--- src/rtl/set_encode.sv ---
// Serialises one value/strobe command per request into '#', type, code x2, [6 hex], [LF] ASCII bytes.
// First byte is valid the cycle after accept; each byte holds on data_out until ack_out, and requests are refused while busy.
module set_encode #(
  parameter bit ADD_NEWLINE = 1'b1
) (
  input  logic        CLK,
  input  logic        RST_N,
  input  logic        req_stb,
  output logic        req_ack,
  input  logic        req_type,
  input  logic [7:0]  req_code,
  input  logic [23:0] req_value,
  output logic [7:0]  data_out,
  output logic        stb_out,
  input  logic        ack_out,
  output logic        busy,
  output logic        done,
  output logic        err
);

  typedef enum logic [3:0] {
    IDLE   = 4'd0,
    HASH   = 4'd1,
    TYPE   = 4'd2,
    CODE_1 = 4'd3,
    CODE_2 = 4'd4,
    HEX_1  = 4'd5,
    HEX_2  = 4'd6,
    HEX_3  = 4'd7,
    HEX_4  = 4'd8,
    HEX_5  = 4'd9,
    HEX_6  = 4'd10,
    TERM   = 4'd11,
    DONE   = 4'd12,
    ERR    = 4'd13
  } state_t;

  // State that follows the last payload byte of either frame type.
  localparam state_t TAIL = ADD_NEWLINE ? TERM : DONE;

  state_t      state_q, state_d;
  logic        type_q, type_d;
  logic [7:0]  code_q, code_d;
  logic [23:0] value_q, value_d;
  logic [3:0]  nib;

  function automatic logic [7:0] hex_ascii(input logic [3:0] n);
    return (n < 4'd10) ? {4'h3, n} : (8'h37 + {4'h0, n});
  endfunction

  always_ff @(posedge CLK or negedge RST_N) begin
    if (!RST_N) begin
      state_q <= IDLE;
      type_q  <= 1'b0;
      code_q  <= 8'h00;
      value_q <= 24'h000000;
    end else begin
      state_q <= state_d;
      type_q  <= type_d;
      code_q  <= code_d;
      value_q <= value_d;
    end
  end

  always_comb begin
    state_d = state_q;
    type_d  = type_q;
    code_d  = code_q;
    value_d = value_q;
    case (state_q)
      IDLE: begin
        if (req_stb) begin
          type_d  = req_type;
          code_d  = req_code;
          value_d = req_value;
          state_d = (req_code == 8'h00) ? ERR : HASH;
        end
      end
      HASH:   if (ack_out) state_d = TYPE;
      TYPE:   if (ack_out) state_d = CODE_1;
      CODE_1: if (ack_out) state_d = CODE_2;
      CODE_2: if (ack_out) state_d = type_q ? TAIL : HEX_1;
      HEX_1:  if (ack_out) state_d = HEX_2;
      HEX_2:  if (ack_out) state_d = HEX_3;
      HEX_3:  if (ack_out) state_d = HEX_4;
      HEX_4:  if (ack_out) state_d = HEX_5;
      HEX_5:  if (ack_out) state_d = HEX_6;
      HEX_6:  if (ack_out) state_d = TAIL;
      TERM:   if (ack_out) state_d = DONE;
      DONE:   state_d = IDLE;
      ERR:    state_d = IDLE;
      default: state_d = IDLE;
    endcase
  end

  always_comb begin
    nib = 4'h0;
    case (state_q)
      HEX_1:   nib = value_q[23:20];
      HEX_2:   nib = value_q[19:16];
      HEX_3:   nib = value_q[15:12];
      HEX_4:   nib = value_q[11:8];
      HEX_5:   nib = value_q[7:4];
      HEX_6:   nib = value_q[3:0];
      default: nib = 4'h0;
    endcase
  end

  // Outputs decode straight from state so reset drops stb_out without waiting for a clock.
  always_comb begin
    data_out = 8'h00;
    stb_out  = 1'b0;
    case (state_q)
      HASH: begin
        data_out = 8'h23;
        stb_out  = 1'b1;
      end
      TYPE: begin
        data_out = type_q ? 8'h3E : 8'h24;
        stb_out  = 1'b1;
      end
      CODE_1, CODE_2: begin
        data_out = code_q;
        stb_out  = 1'b1;
      end
      HEX_1, HEX_2, HEX_3, HEX_4, HEX_5, HEX_6: begin
        data_out = hex_ascii(nib);
        stb_out  = 1'b1;
      end
      TERM: begin
        data_out = 8'h0A;
        stb_out  = 1'b1;
      end
      default: begin
        data_out = 8'h00;
        stb_out  = 1'b0;
      end
    endcase
  end

  assign req_ack = req_stb & (state_q == IDLE);
  assign busy    = (state_q != IDLE);
  assign done    = (state_q == DONE);
  assign err     = (state_q == ERR);

endmodule
--- config.mk ---
export PLATFORM = ihp-sg13g2
export DESIGN_NAME = set_encode
export DESIGN_NICKNAME = d
export VERILOG_FILES = /design/src/rtl/set_encode.sv
export SDC_FILE = /design/constraint.sdc
export NUM_CORES = 1
export LEC_CHECK = 0
export BUFFER_PORTS_ARGS = -buffer_cell sg13g2_buf_2
export CAP_MARGIN = 20
export CORE_UTILIZATION = 60
export CTS_BUF_LIST = sg13g2_buf_4
export CTS_CLUSTER_SIZE = 7
export DETAILED_ROUTE_END_ITERATION = 10
export PLACE_DENSITY = 0.95
export SETUP_SLACK_MARGIN = 0.2
export SLEW_MARGIN = 5
export SYNTH_ARGS = -nofsm -noshare
export SYNTH_HDL_FRONTEND = slang
export SYNTH_SLANG_ARGS = --single-unit
--- constraint.sdc ---
create_clock -name CLK -period 2.2 [get_ports CLK]
set_input_delay 0.22 -clock CLK [delete_from_list [all_inputs] [get_ports CLK]]
set_output_delay 0.22 -clock CLK [all_outputs]
set_load 0.02 [all_outputs]
==> flow_summary.json, run 1 <==
{
  "drt-total-wl_mm": 7.47,
  "syn_area_sq_um": 3860,
  "post-cts-setup-buffer-count": 0,
  "setup_viol": 0,
  "endpoint_kind": "output port",
  "dieHeight_microns": 115,
  "gp_congestion": 0.488,
  "boundaryPins": 50,
  "synthMostInstantiatedCell": "mux2_1",
  "htreeDepth": 3,
  "vdd_drop_max_mv": 4.28,
  "worst_ep_required_time_ns": 1.98,
  "die_area_sq_um": 13300,
  "tap_cells": 0,
  "final_nets": 309,
  "dr.pass1.iters": 4,
  "p_per_area_nw_per_um2": 688,
  "p_leak_nw": 132,
  "portBuffers": 49,
  "hold_slack_ns": 0.187,
  "cap_viol_max_count": 0,
  "max_slew_margin": 0.910,
  "synth-seq-cells": 37,
  "final_area_sq_um": 4450,
  "syn_inst": 201,
  "area_growth_pct": 15.4,
  "synth_flop_cell": "dfrbpq_1",
  "clk_pin_slew_worst_paths_ns": 0.04,
  "std_cell_rows": 20,
  "cp.arrival_ns": 1.62,
  "antenna_cells": 0,
  "ant_nets": 0,
  "wl_metal2_mm": 3.79,
  "grt_first_pass_wirelength_mm": 11.5,
  "skew_ns": 0.00245,
  "grt_max_degree": 9,
  "synth_nets": 238,
  "crit_type": "flip-flop to output port",
  "start_kind": "flip-flop",
  "yosysWarnings": 1,
  "start_util": 0.641,
  "drc": 0,
  "stdcell_count": 273,
  "drv_fanout": 0,
  "placed_cell_area_sq_um": 4300,
  "hold_class": "primary input to flip-flop",
  "antenna_found_initial": 0,
  "rsz0062_at_grt": "no",
  "synth_top_area_share": 0.469,
  "tightest_slew_ns": 0.225,
  "synth_cell_types": 31,
  "power_mw": 3.07,
  "final_hold_viol_count": 0,
  "fin_crit_sh": 0.835,
  "via_count": 1788,
  "synth.top_cells.by_area": "dfrbpq_1 47%, mux2_1 21%, nand3_1 3.8%, nand3b_1 2.6%, a21oi_1 2.3%",
  "root_buffer": "buf_4",
  "clock-sinks": 37,
  "track_usage": 0.0778,
  "cts_inserted_buffers": 9,
  "viasPerCell": 6.55,
  "clock_latency_ns": 0.22,
  "grt_pass1_vias": 1764,
  "seq_area_frac_synth": 0.469,
  "wl_metal4_microns": 388,
  "overflow": 0,
  "status": "completed",
  "drt-wirelength-per-cell_microns": 27.4,
  "finalMaxSlewViolations": 0,
  "fin_crit_ns": 1.84,
  "wl_metal3_mm": 3.29,
  "dp_cells": 261,
  "synth_top_cell_by_area": "dfrbpq_1",
  "syn_area_per_cell_sq_um": 19.2,
  "cts_tree": "done",
  "final_layout_size_suffix_gt1_frac": 0.242,
  "setup-tns-final_ns": 0,
  "cts_max_path_buffers": 2,
  "hpwlAfterDp_mm": 5.86,
  "fmax_mhz": 544,
  "die_w_microns": 115,
  "core_sq_um": 6020,
  "crit_fanout": 8,
  "drt_iter0_markers": 97,
  "synth_common_cells": "44 x mux2_1, 37 x dfrbpq_1, 16 x nand3_1"
}
[cells in the final DEF (no fill, tap or decap), drive strengths merged]
cell    synthesis  routed
nand4           2       2
a22oi           6       6
or4             2       2
a21oi          12      12
and3            1       1
or2             3       3
nand2           5       5
nor2b           7       7
and4            3       3
nand3b          8       8
nand2b          7       7
o21ai           8       8
and2            4       4
a21o            6       6
nor4            4       4
mux2           44      44
inv             3       6
nor3            2       2
nor2            7       7
buf            13      82
dfrbpq         37      37
nand3          16      16
or3             1       1
[worst paths after layout]
kind / start / endpoint / slack (ns) / depth (start not counted)
setup / recovery: state_q[3]$_DFFE_PN0P_ / data_out[0] / 0.36 / 8
hold / removal: req_value[1] / value_q[1]$_DFFE_PN0P_ / 0.19 / 2
setup reg to reg: state_q[0]$_DFFE_PN0P_ / value_q[22]$_DFFE_PN0P_ / 0.72 / 7
hold reg to reg: code_q[6]$_DFFE_PN0P_ / code_q[6]$_DFFE_PN0P_ / 0.32 / 1
max in group asynchronous: RST_N / value_q[19]$_DFFE_PN0P_ / 1.51 / 3
min in group asynchronous: RST_N / value_q[4]$_DFFE_PN0P_ / 0.20 / 1
[logic make-up (layout without fill, tap and decap cells)]
logic type,after synthesis,in the layout,synth area share
and+or+nand+nor,72,72,0.187
DFF,37,37,0.469
muxes,44,44,0.207
AOI/OAI and AO/OA,32,32,0.0864
buffers and inverters,16,88,0.0503
[critical path: stages, from the launching register on]
cell and delay (ns):
dfrbpq_1 0.20, buf_1 0.17, nor2b_2 0.13, buf_1 0.18
nand3_1 0.15, and4_1 0.14, a21oi_2 0.13, mux2_1 0.19
buf_2 0.10
[repair_timing]
action                                  CTS  global route
hold buffers                              0             0
endpoints found under the setup margin    0             1
gates resized for setup                   0             1
[stage by stage]
step | setup slack [ns] | utilization
2_1_floorplan | 0.946 | -
3_3_place_gp | 0.680 | 0.714
3_5_place_dp | 0.607 | 0.714
4_1_cts | 0.350 | 0.739
5_1_grt | 0.252 | 0.739
6_report | 0.363 | 0.739
[state kept, by name, indices dropped and copies added, names as in the netlist]
name and cells:
code_q 8, state_q 4, type_q 1, value_q 24
[final cells by class]
class | count | area, sq um
fill | 246 | 1570
multi-input combinational | 148 | 1860
clock buffer | 9 | 131
timing repair buffer | 73 | 619
sequential | 37 | 1810
inverter | 3 | 18.1
clock inverter | 3 | 16.3
[layer usage]
layer / vias to the layer above / global-route usage / share of wire
Metal3: 70 / 0.120 / 0.44
Metal5: - / 0 / 0
Metal4: 0 / 0 / 0.052
Metal2: 815 / 0.201 / 0.51
Metal1: 903 / - / -
[power breakdown]
part,internal [mW],switching [mW]
Clock,0.154,0.147
Combinational,0.637,0.620
Sequential,1.37,0.141
Total,2.16,0.908
Note: power is estimated with default switching activity, not from simulation.
==> inputs of run 2 (changes only) <==
--- a/config.mk
+++ b/config.mk
@@ -7,11 +7,11 @@
 export LEC_CHECK = 0
 export BUFFER_PORTS_ARGS = -buffer_cell sg13g2_buf_2
 export CAP_MARGIN = 20
-export CORE_UTILIZATION = 60
+export CORE_UTILIZATION = 56
 export CTS_BUF_LIST = sg13g2_buf_4
 export CTS_CLUSTER_SIZE = 7
 export DETAILED_ROUTE_END_ITERATION = 10
-export PLACE_DENSITY = 0.95
+export PLACE_DENSITY = 0.93
 export SETUP_SLACK_MARGIN = 0.2
 export SLEW_MARGIN = 5
 export SYNTH_ARGS = -nofsm -noshare
==> constraint.sdc (replaced) <==
create_clock -name CLK -period 1.9 [get_ports CLK]
set_input_delay 0.19 -clock CLK [delete_from_list [all_inputs] [get_ports CLK]]
set_output_delay 0.19 -clock CLK [all_outputs]
set_load 0.02 [all_outputs]
==> flow_summary.json, run 2 (synthesized netlist as in run 1, its figures left out) <==
{
  "grt_max_degree": 9,
  "hold_buffers": 0,
  "rsz0062_at_grt": "no",
  "gr-usage-metal2": 0.199,
  "metal4_usage": 0.00171,
  "max_slew_margin": 0.909,
  "grt_pass1_vias": 1816,
  "largestRegisters": "value_q (24), code_q (8), state_q (4)",
  "grt_first_pass_wirelength_mm": 11.8,
  "fmax_mhz": 624,
  "ant_nets": 0,
  "overflow": 0,
  "finalMaxSlewViolations": 0,
  "dieHeight_microns": 118,
  "r2r-end": "value_q[17]$_DFFE_PN0P_",
  "core_sq_um": 6550,
  "cts_tree": "done",
  "slowest_stage": "dfrbpq_2",
  "antenna_found_initial": 0,
  "hold_class": "primary input to asynchronous set/reset pin",
  "hpwlAfterDp_mm": 6.05,
  "area_growth_pct": 17.4,
  "crit_start": "state_q[1]$_DFFE_PN0P_",
  "portBuffers": 49,
  "p_per_area_nw_per_um2": 800,
  "gr-usage-metal3": 0.123,
  "track_usage": 0.0784,
  "std_cell_rows": 21,
  "cp.arrival_ns": 1.41,
  "drt-wirelength-per-cell_microns": 28.0,
  "start_kind": "flip-flop",
  "drt_iter0_markers": 111,
  "start_util": 0.589,
  "clock_latency_ns": 0.22,
  "antenna_cells": 0,
  "die_w_microns": 118,
  "ff2ff_setup_slack_ns": 0.51,
  "tap_cells": 0,
  "top_register": "value_q",
  "grt_busiest_layer": "Metal2",
  "tightest_slew_ns": 0.229,
  "drt-total-wl_mm": 7.73,
  "dr.pass1.iters": 4,
  "path_cells": "buf_2 -> mux2_1 -> nand3_1 -> and4_2 -> a21oi_2 -> mux2_1 -> buf_2",
  "skew_ns": 0.00714,
  "drv_fanout": 0,
  "cts_max_path_buffers": 2,
  "slowest_delay_ns": 0.23,
  "final_nets": 312,
  "cts_inserted_buffers": 9,
  "fin_crit_ns": 1.60,
  "clk_pin_slew_worst_paths_ns": 0.04,
  "cap_viol_max_count": 0,
  "root_buffer": "buf_4",
  "final_layout_size_suffix_gt1_frac": 0.315,
  "p_leak_nw": 155,
  "largest_register_ffs": 24,
  "vdd_drop_max_mv": 4.58,
  "clock-sinks": 37,
  "setup_viol": 0,
  "final_cell_mix": "62 x buf_2, 44 x mux2_1, 33 x dfrbpq_1, 16 x nand3_1, 13 x buf_1",
  "post-route-util": 0.692,
  "crit_type": "flip-flop to output port",
  "gp_congestion": 0.505,
  "worst_ep_required_time_ns": 1.71,
  "crit_fanout": 7,
  "ff2ff_path_depth": 7,
  "die_area_sq_um": 13900,
  "r2r_start": "state_q[0]$_DFFE_PN0P_",
  "fin_crit_sh": 0.843,
  "viasPerCell": 6.46,
  "via_count": 1784,
  "setup-tns-final_ns": 0,
  "drc": 0,
  "final_hold_viol_count": 0,
  "status": "completed",
  "final_common_cell": "buf_2",
  "endpoint_kind": "output port",
  "htreeDepth": 3,
  "boundaryPins": 50
}
-- run 2: cell types whose count changed in the layout (fill, tap and decap cells not counted), sizes merged --
cell | before | now
buf | 82 | 85
-- run 2: layout make-up --
type | instances | area (sq um)
clock buffers | 9 | 131
clock inverters | 3 | 16.3
fillers | 311 | 2020
inverters | 3 | 18.1
multi-input cells | 148 | 1880
flip-flops and latches | 37 | 1820
repair buffers | 76 | 671
-- run 2: layer usage --
layer | wire [microns] | vias up
Metal2 | 3960 | 807
Metal4 | 312 | 0
Metal1 | - | 911
Metal3 | 3460 | 66
Metal5 | 0 | -
-- run 2: worst max-delay path by stage --
stage             endpoint  cells past startpoint
3_5_place_dp   data_out[0]                      7
5_1_grt        data_out[0]                      7
3_3_place_gp   data_out[0]                      7
6_report       data_out[0]                      7
2_1_floorplan  data_out[1]                      6
4_1_cts        data_out[0]                      8
-- run 2: power breakdown --
part           total [mW]  switching, mW  internal (mW)
combinational        1.50          0.730          0.774
sequential           1.77          0.179           1.59
clock               0.350          0.172          0.178
total                3.62           1.08           2.54
-- run 2: repair_timing --
action / CTS / global route
endpoints found under the setup margin: 1 / 8
pin swaps: 0 / 6
setup buffers: 2 / 1
resized for setup: 0 / 20
-- run 2: worst max-delay path: cells and delay by family, from the launching register on --
family | cells | cell delay (ns)
compound gates | 1 | 0.12
buf+inv | 2 | 0.23
mux | 2 | 0.34
flops | 1 | 0.23
simple gates | 2 | 0.28
-- run 2: metrics by stage --
| step | cell area (sq um) | std cells | hold slack, ns | power, mW | setup WS, ns |
|---|---|---|---|---|---|
| 2_1_floorplan | 3860 | 201 | 0.287 | 2.82 | 0.676 |
| 3_3_place_gp | 4310 | 261 | 0.309 | 3.16 | 0.495 |
| 3_5_place_dp | 4310 | 261 | 0.311 | 3.21 | 0.434 |
| 4_1_cts | 4470 | 275 | 0.128 | 3.57 | 0.205 |
| 5_1_grt | 4530 | 276 | 0.108 | 3.83 | 0.195 |
| 6_report | 4530 | 276 | 0.140 | 3.62 | 0.298 |
==> inputs of run 3 (changes only) <==
--- a/config.mk
+++ b/config.mk
@@ -7,11 +7,11 @@
 export LEC_CHECK = 0
 export BUFFER_PORTS_ARGS = -buffer_cell sg13g2_buf_2
 export CAP_MARGIN = 20
-export CORE_UTILIZATION = 56
+export CORE_UTILIZATION = 51
 export CTS_BUF_LIST = sg13g2_buf_4
 export CTS_CLUSTER_SIZE = 7
 export DETAILED_ROUTE_END_ITERATION = 10
-export PLACE_DENSITY = 0.93
+export PLACE_DENSITY = 0.89
 export SETUP_SLACK_MARGIN = 0.2
 export SLEW_MARGIN = 5
 export SYNTH_ARGS = -nofsm -noshare
==> constraint.sdc (replaced) <==
create_clock -name CLK -period 1.4 [get_ports CLK]
set_input_delay 0.14 -clock CLK [delete_from_list [all_inputs] [get_ports CLK]]
set_output_delay 0.14 -clock CLK [all_outputs]
set_load 0.02 [all_outputs]
==> flow_summary.json, run 3 (synthesized netlist as in run 1, its figures left out) <==
{
  "crit_type": "flip-flop to output port",
  "endpoint_kind": "output port",
  "grt_max_degree": 9,
  "start_kind": "flip-flop",
  "p_seq_frac": 0.415,
  "placed_cell_area_sq_um": 4380,
  "cap_viol_max_count": 0,
  "dp_slack_ns": 0.0473,
  "via_count": 2170,
  "switching_share": 0.316,
  "crit_fanout": 8,
  "core_sq_um": 7190,
  "gp_congestion": 0.492,
  "portBuffers": 49,
  "fin_crit_ns": 1.60,
  "drv_fanout": 0,
  "largest_register_ffs": 24,
  "tightest_slew_ns": 0.232,
  "fmax_mhz": 624,
  "clock-sinks": 37,
  "finalMaxSlewViolations": 0,
  "drt_iter0_markers": 187,
  "die_area_sq_um": 14900,
  "ant_nets": 0,
  "grt_pass1_vias": 2111,
  "boundaryPins": 50,
  "die_w_microns": 122,
  "cts_max_path_buffers": 2,
  "largestRegisters": "value_q (24), code_q (8), state_q (4)",
  "dieHeight_microns": 122,
  "p_leak_nw": 166,
  "final_hold_viol_count": 0,
  "status": "finished with violations",
  "antenna_cells": 0,
  "wl_metal4_mm": 1.55,
  "top_register": "value_q",
  "drt-total-wl_mm": 11.0,
  "drc": 0,
  "p_int_mw": 4.04,
  "track_usage": 0.0924,
  "cts_tree": "done",
  "violations": "negative setup slack",
  "fin_crit_sh": 1.14,
  "rsz0062_at_grt": "yes",
  "hold_buffers": 0,
  "wl_metal3_mm": 4.25,
  "skew_ns": 0.00932,
  "clock_latency_ns": 0.22,
  "max_slew_margin": 0.908,
  "p_clk_frac": 0.085,
  "setup_slack_ns": -0.203,
  "final_layout_size_suffix_gt1_frac": 0.392,
  "final_common_cell": "buf_2",
  "p_per_area_nw_per_um2": 1090,
  "dr.pass1.iters": 4,
  "tap_cells": 0,
  "final_nets": 355,
  "drt-wirelength-per-cell_microns": 34.4,
  "wl_metal2_mm": 5.14,
  "p_sw_mw": 1.86,
  "fillers": 266,
  "start_util": 0.537,
  "overflow": 0,
  "area_growth_pct": 40.8,
  "grt_first_pass_wirelength_mm": 14.6,
  "clk_pin_slew_worst_paths_ns": 0.05,
  "hold_class": "primary input to flip-flop",
  "root_buffer": "buf_4",
  "final_cell_mix": "60 x buf_2, 44 x mux2_1, 35 x buf_1, 33 x dfrbpq_1, 18 x buf_8",
  "worst_ep_required_time_ns": 1.26,
  "cts_inserted_buffers": 9,
  "antenna_found_initial": 0,
  "setup_viol": 7,
  "comb_power_share": 0.500,
  "vdd_drop_max_mv": 8.18,
  "hpwlAfterDp_mm": 6.12,
  "final_area_sq_um": 5440,
  "std_cell_rows": 22,
  "htreeDepth": 3,
  "cp.arrival_ns": 1.46,
  "viasPerCell": 6.80
}
[run 3: worst max-delay path, cell delays in order (launching register included)]
cell,delay [ns]
dfrbpq_2,0.27
nor2b_2,0.19
buf_2,0.11
nand3_1,0.19
and4_2,0.19
a21o_1,0.13
nand3_1,0.05
buf_2,0.10
[run 3: metrics by stage]
step / total power [mW] / instances / utilization / TNS (ns) / hold WS, ns
2_1_floorplan: 3.83 / 201 / - / 0 / 0.237
3_3_place_gp: 4.33 / 266 / 0.609 / 0 / 0.308
3_5_place_dp: 4.39 / 266 / 0.609 / 0 / 0.314
4_1_cts: 5.37 / 306 / 0.709 / -0.360 / 0.0947
5_1_grt: 6.15 / 319 / 0.757 / -1.91 / 0.0944
6_report: 5.90 / 319 / 0.757 / -1.16 / 0.105
[run 3: layout make-up]
cell class	instances	area, sq um	share of cell area
Clock buffer	9	131	0.0240
Clock inverter	3	16.3	0.00300
Inverter	3	23.6	0.00434
Multi-Input combinational cell	148	1950	0.359
Sequential cell	37	1820	0.335
Timing Repair Buffer	119	1500	0.275
[run 3: final timing paths]
check,startpoint,endpoint,slack (ns),cells past startpoint
min in group asynchronous,RST_N,code_q[3]$_DFFE_PN0P_,0.15,1
worst max-delay path,state_q[1]$_DFFE_PN0P_,data_out[1],-0.20,7
worst max register to register,state_q[1]$_DFFE_PN0P_,code_q[5]$_DFFE_PN0P_,0.04,10
worst min-delay path,req_value[8],value_q[8]$_DFFE_PN0P_,0.11,2
max in group asynchronous,RST_N,value_q[23]$_DFFE_PN0P_,0.79,3
worst min register to register,code_q[7]$_DFFE_PN0P_,code_q[7]$_DFFE_PN0P_,0.32,1
[run 3: routing by layer]
metal,part of all wire,track usage,vias to the layer above
Metal1,-,-,994
Metal2,0.47,0.230,985
Metal3,0.39,0.131,187
Metal4,0.14,0.0238,4
Metal5,0.0023,0,-
[run 3: power groups by stage]
stage	sequential, mW	combinational, mW	clock [mW]
after floorplan	2.30	1.53	0
after global placement	2.41	1.92	0
after detailed placement	2.42	1.96	0
after CTS	2.42	2.47	0.490
after global routing	2.49	3.11	0.546
final	2.45	2.95	0.502
[run 3: repair_timing]
item | 4_1_cts | 5_1_grt
setup buffers | 28 | 13
pin swaps | 11 | 19
resized for setup | 52 | 29
setup endpoints to repair | 49 | 50
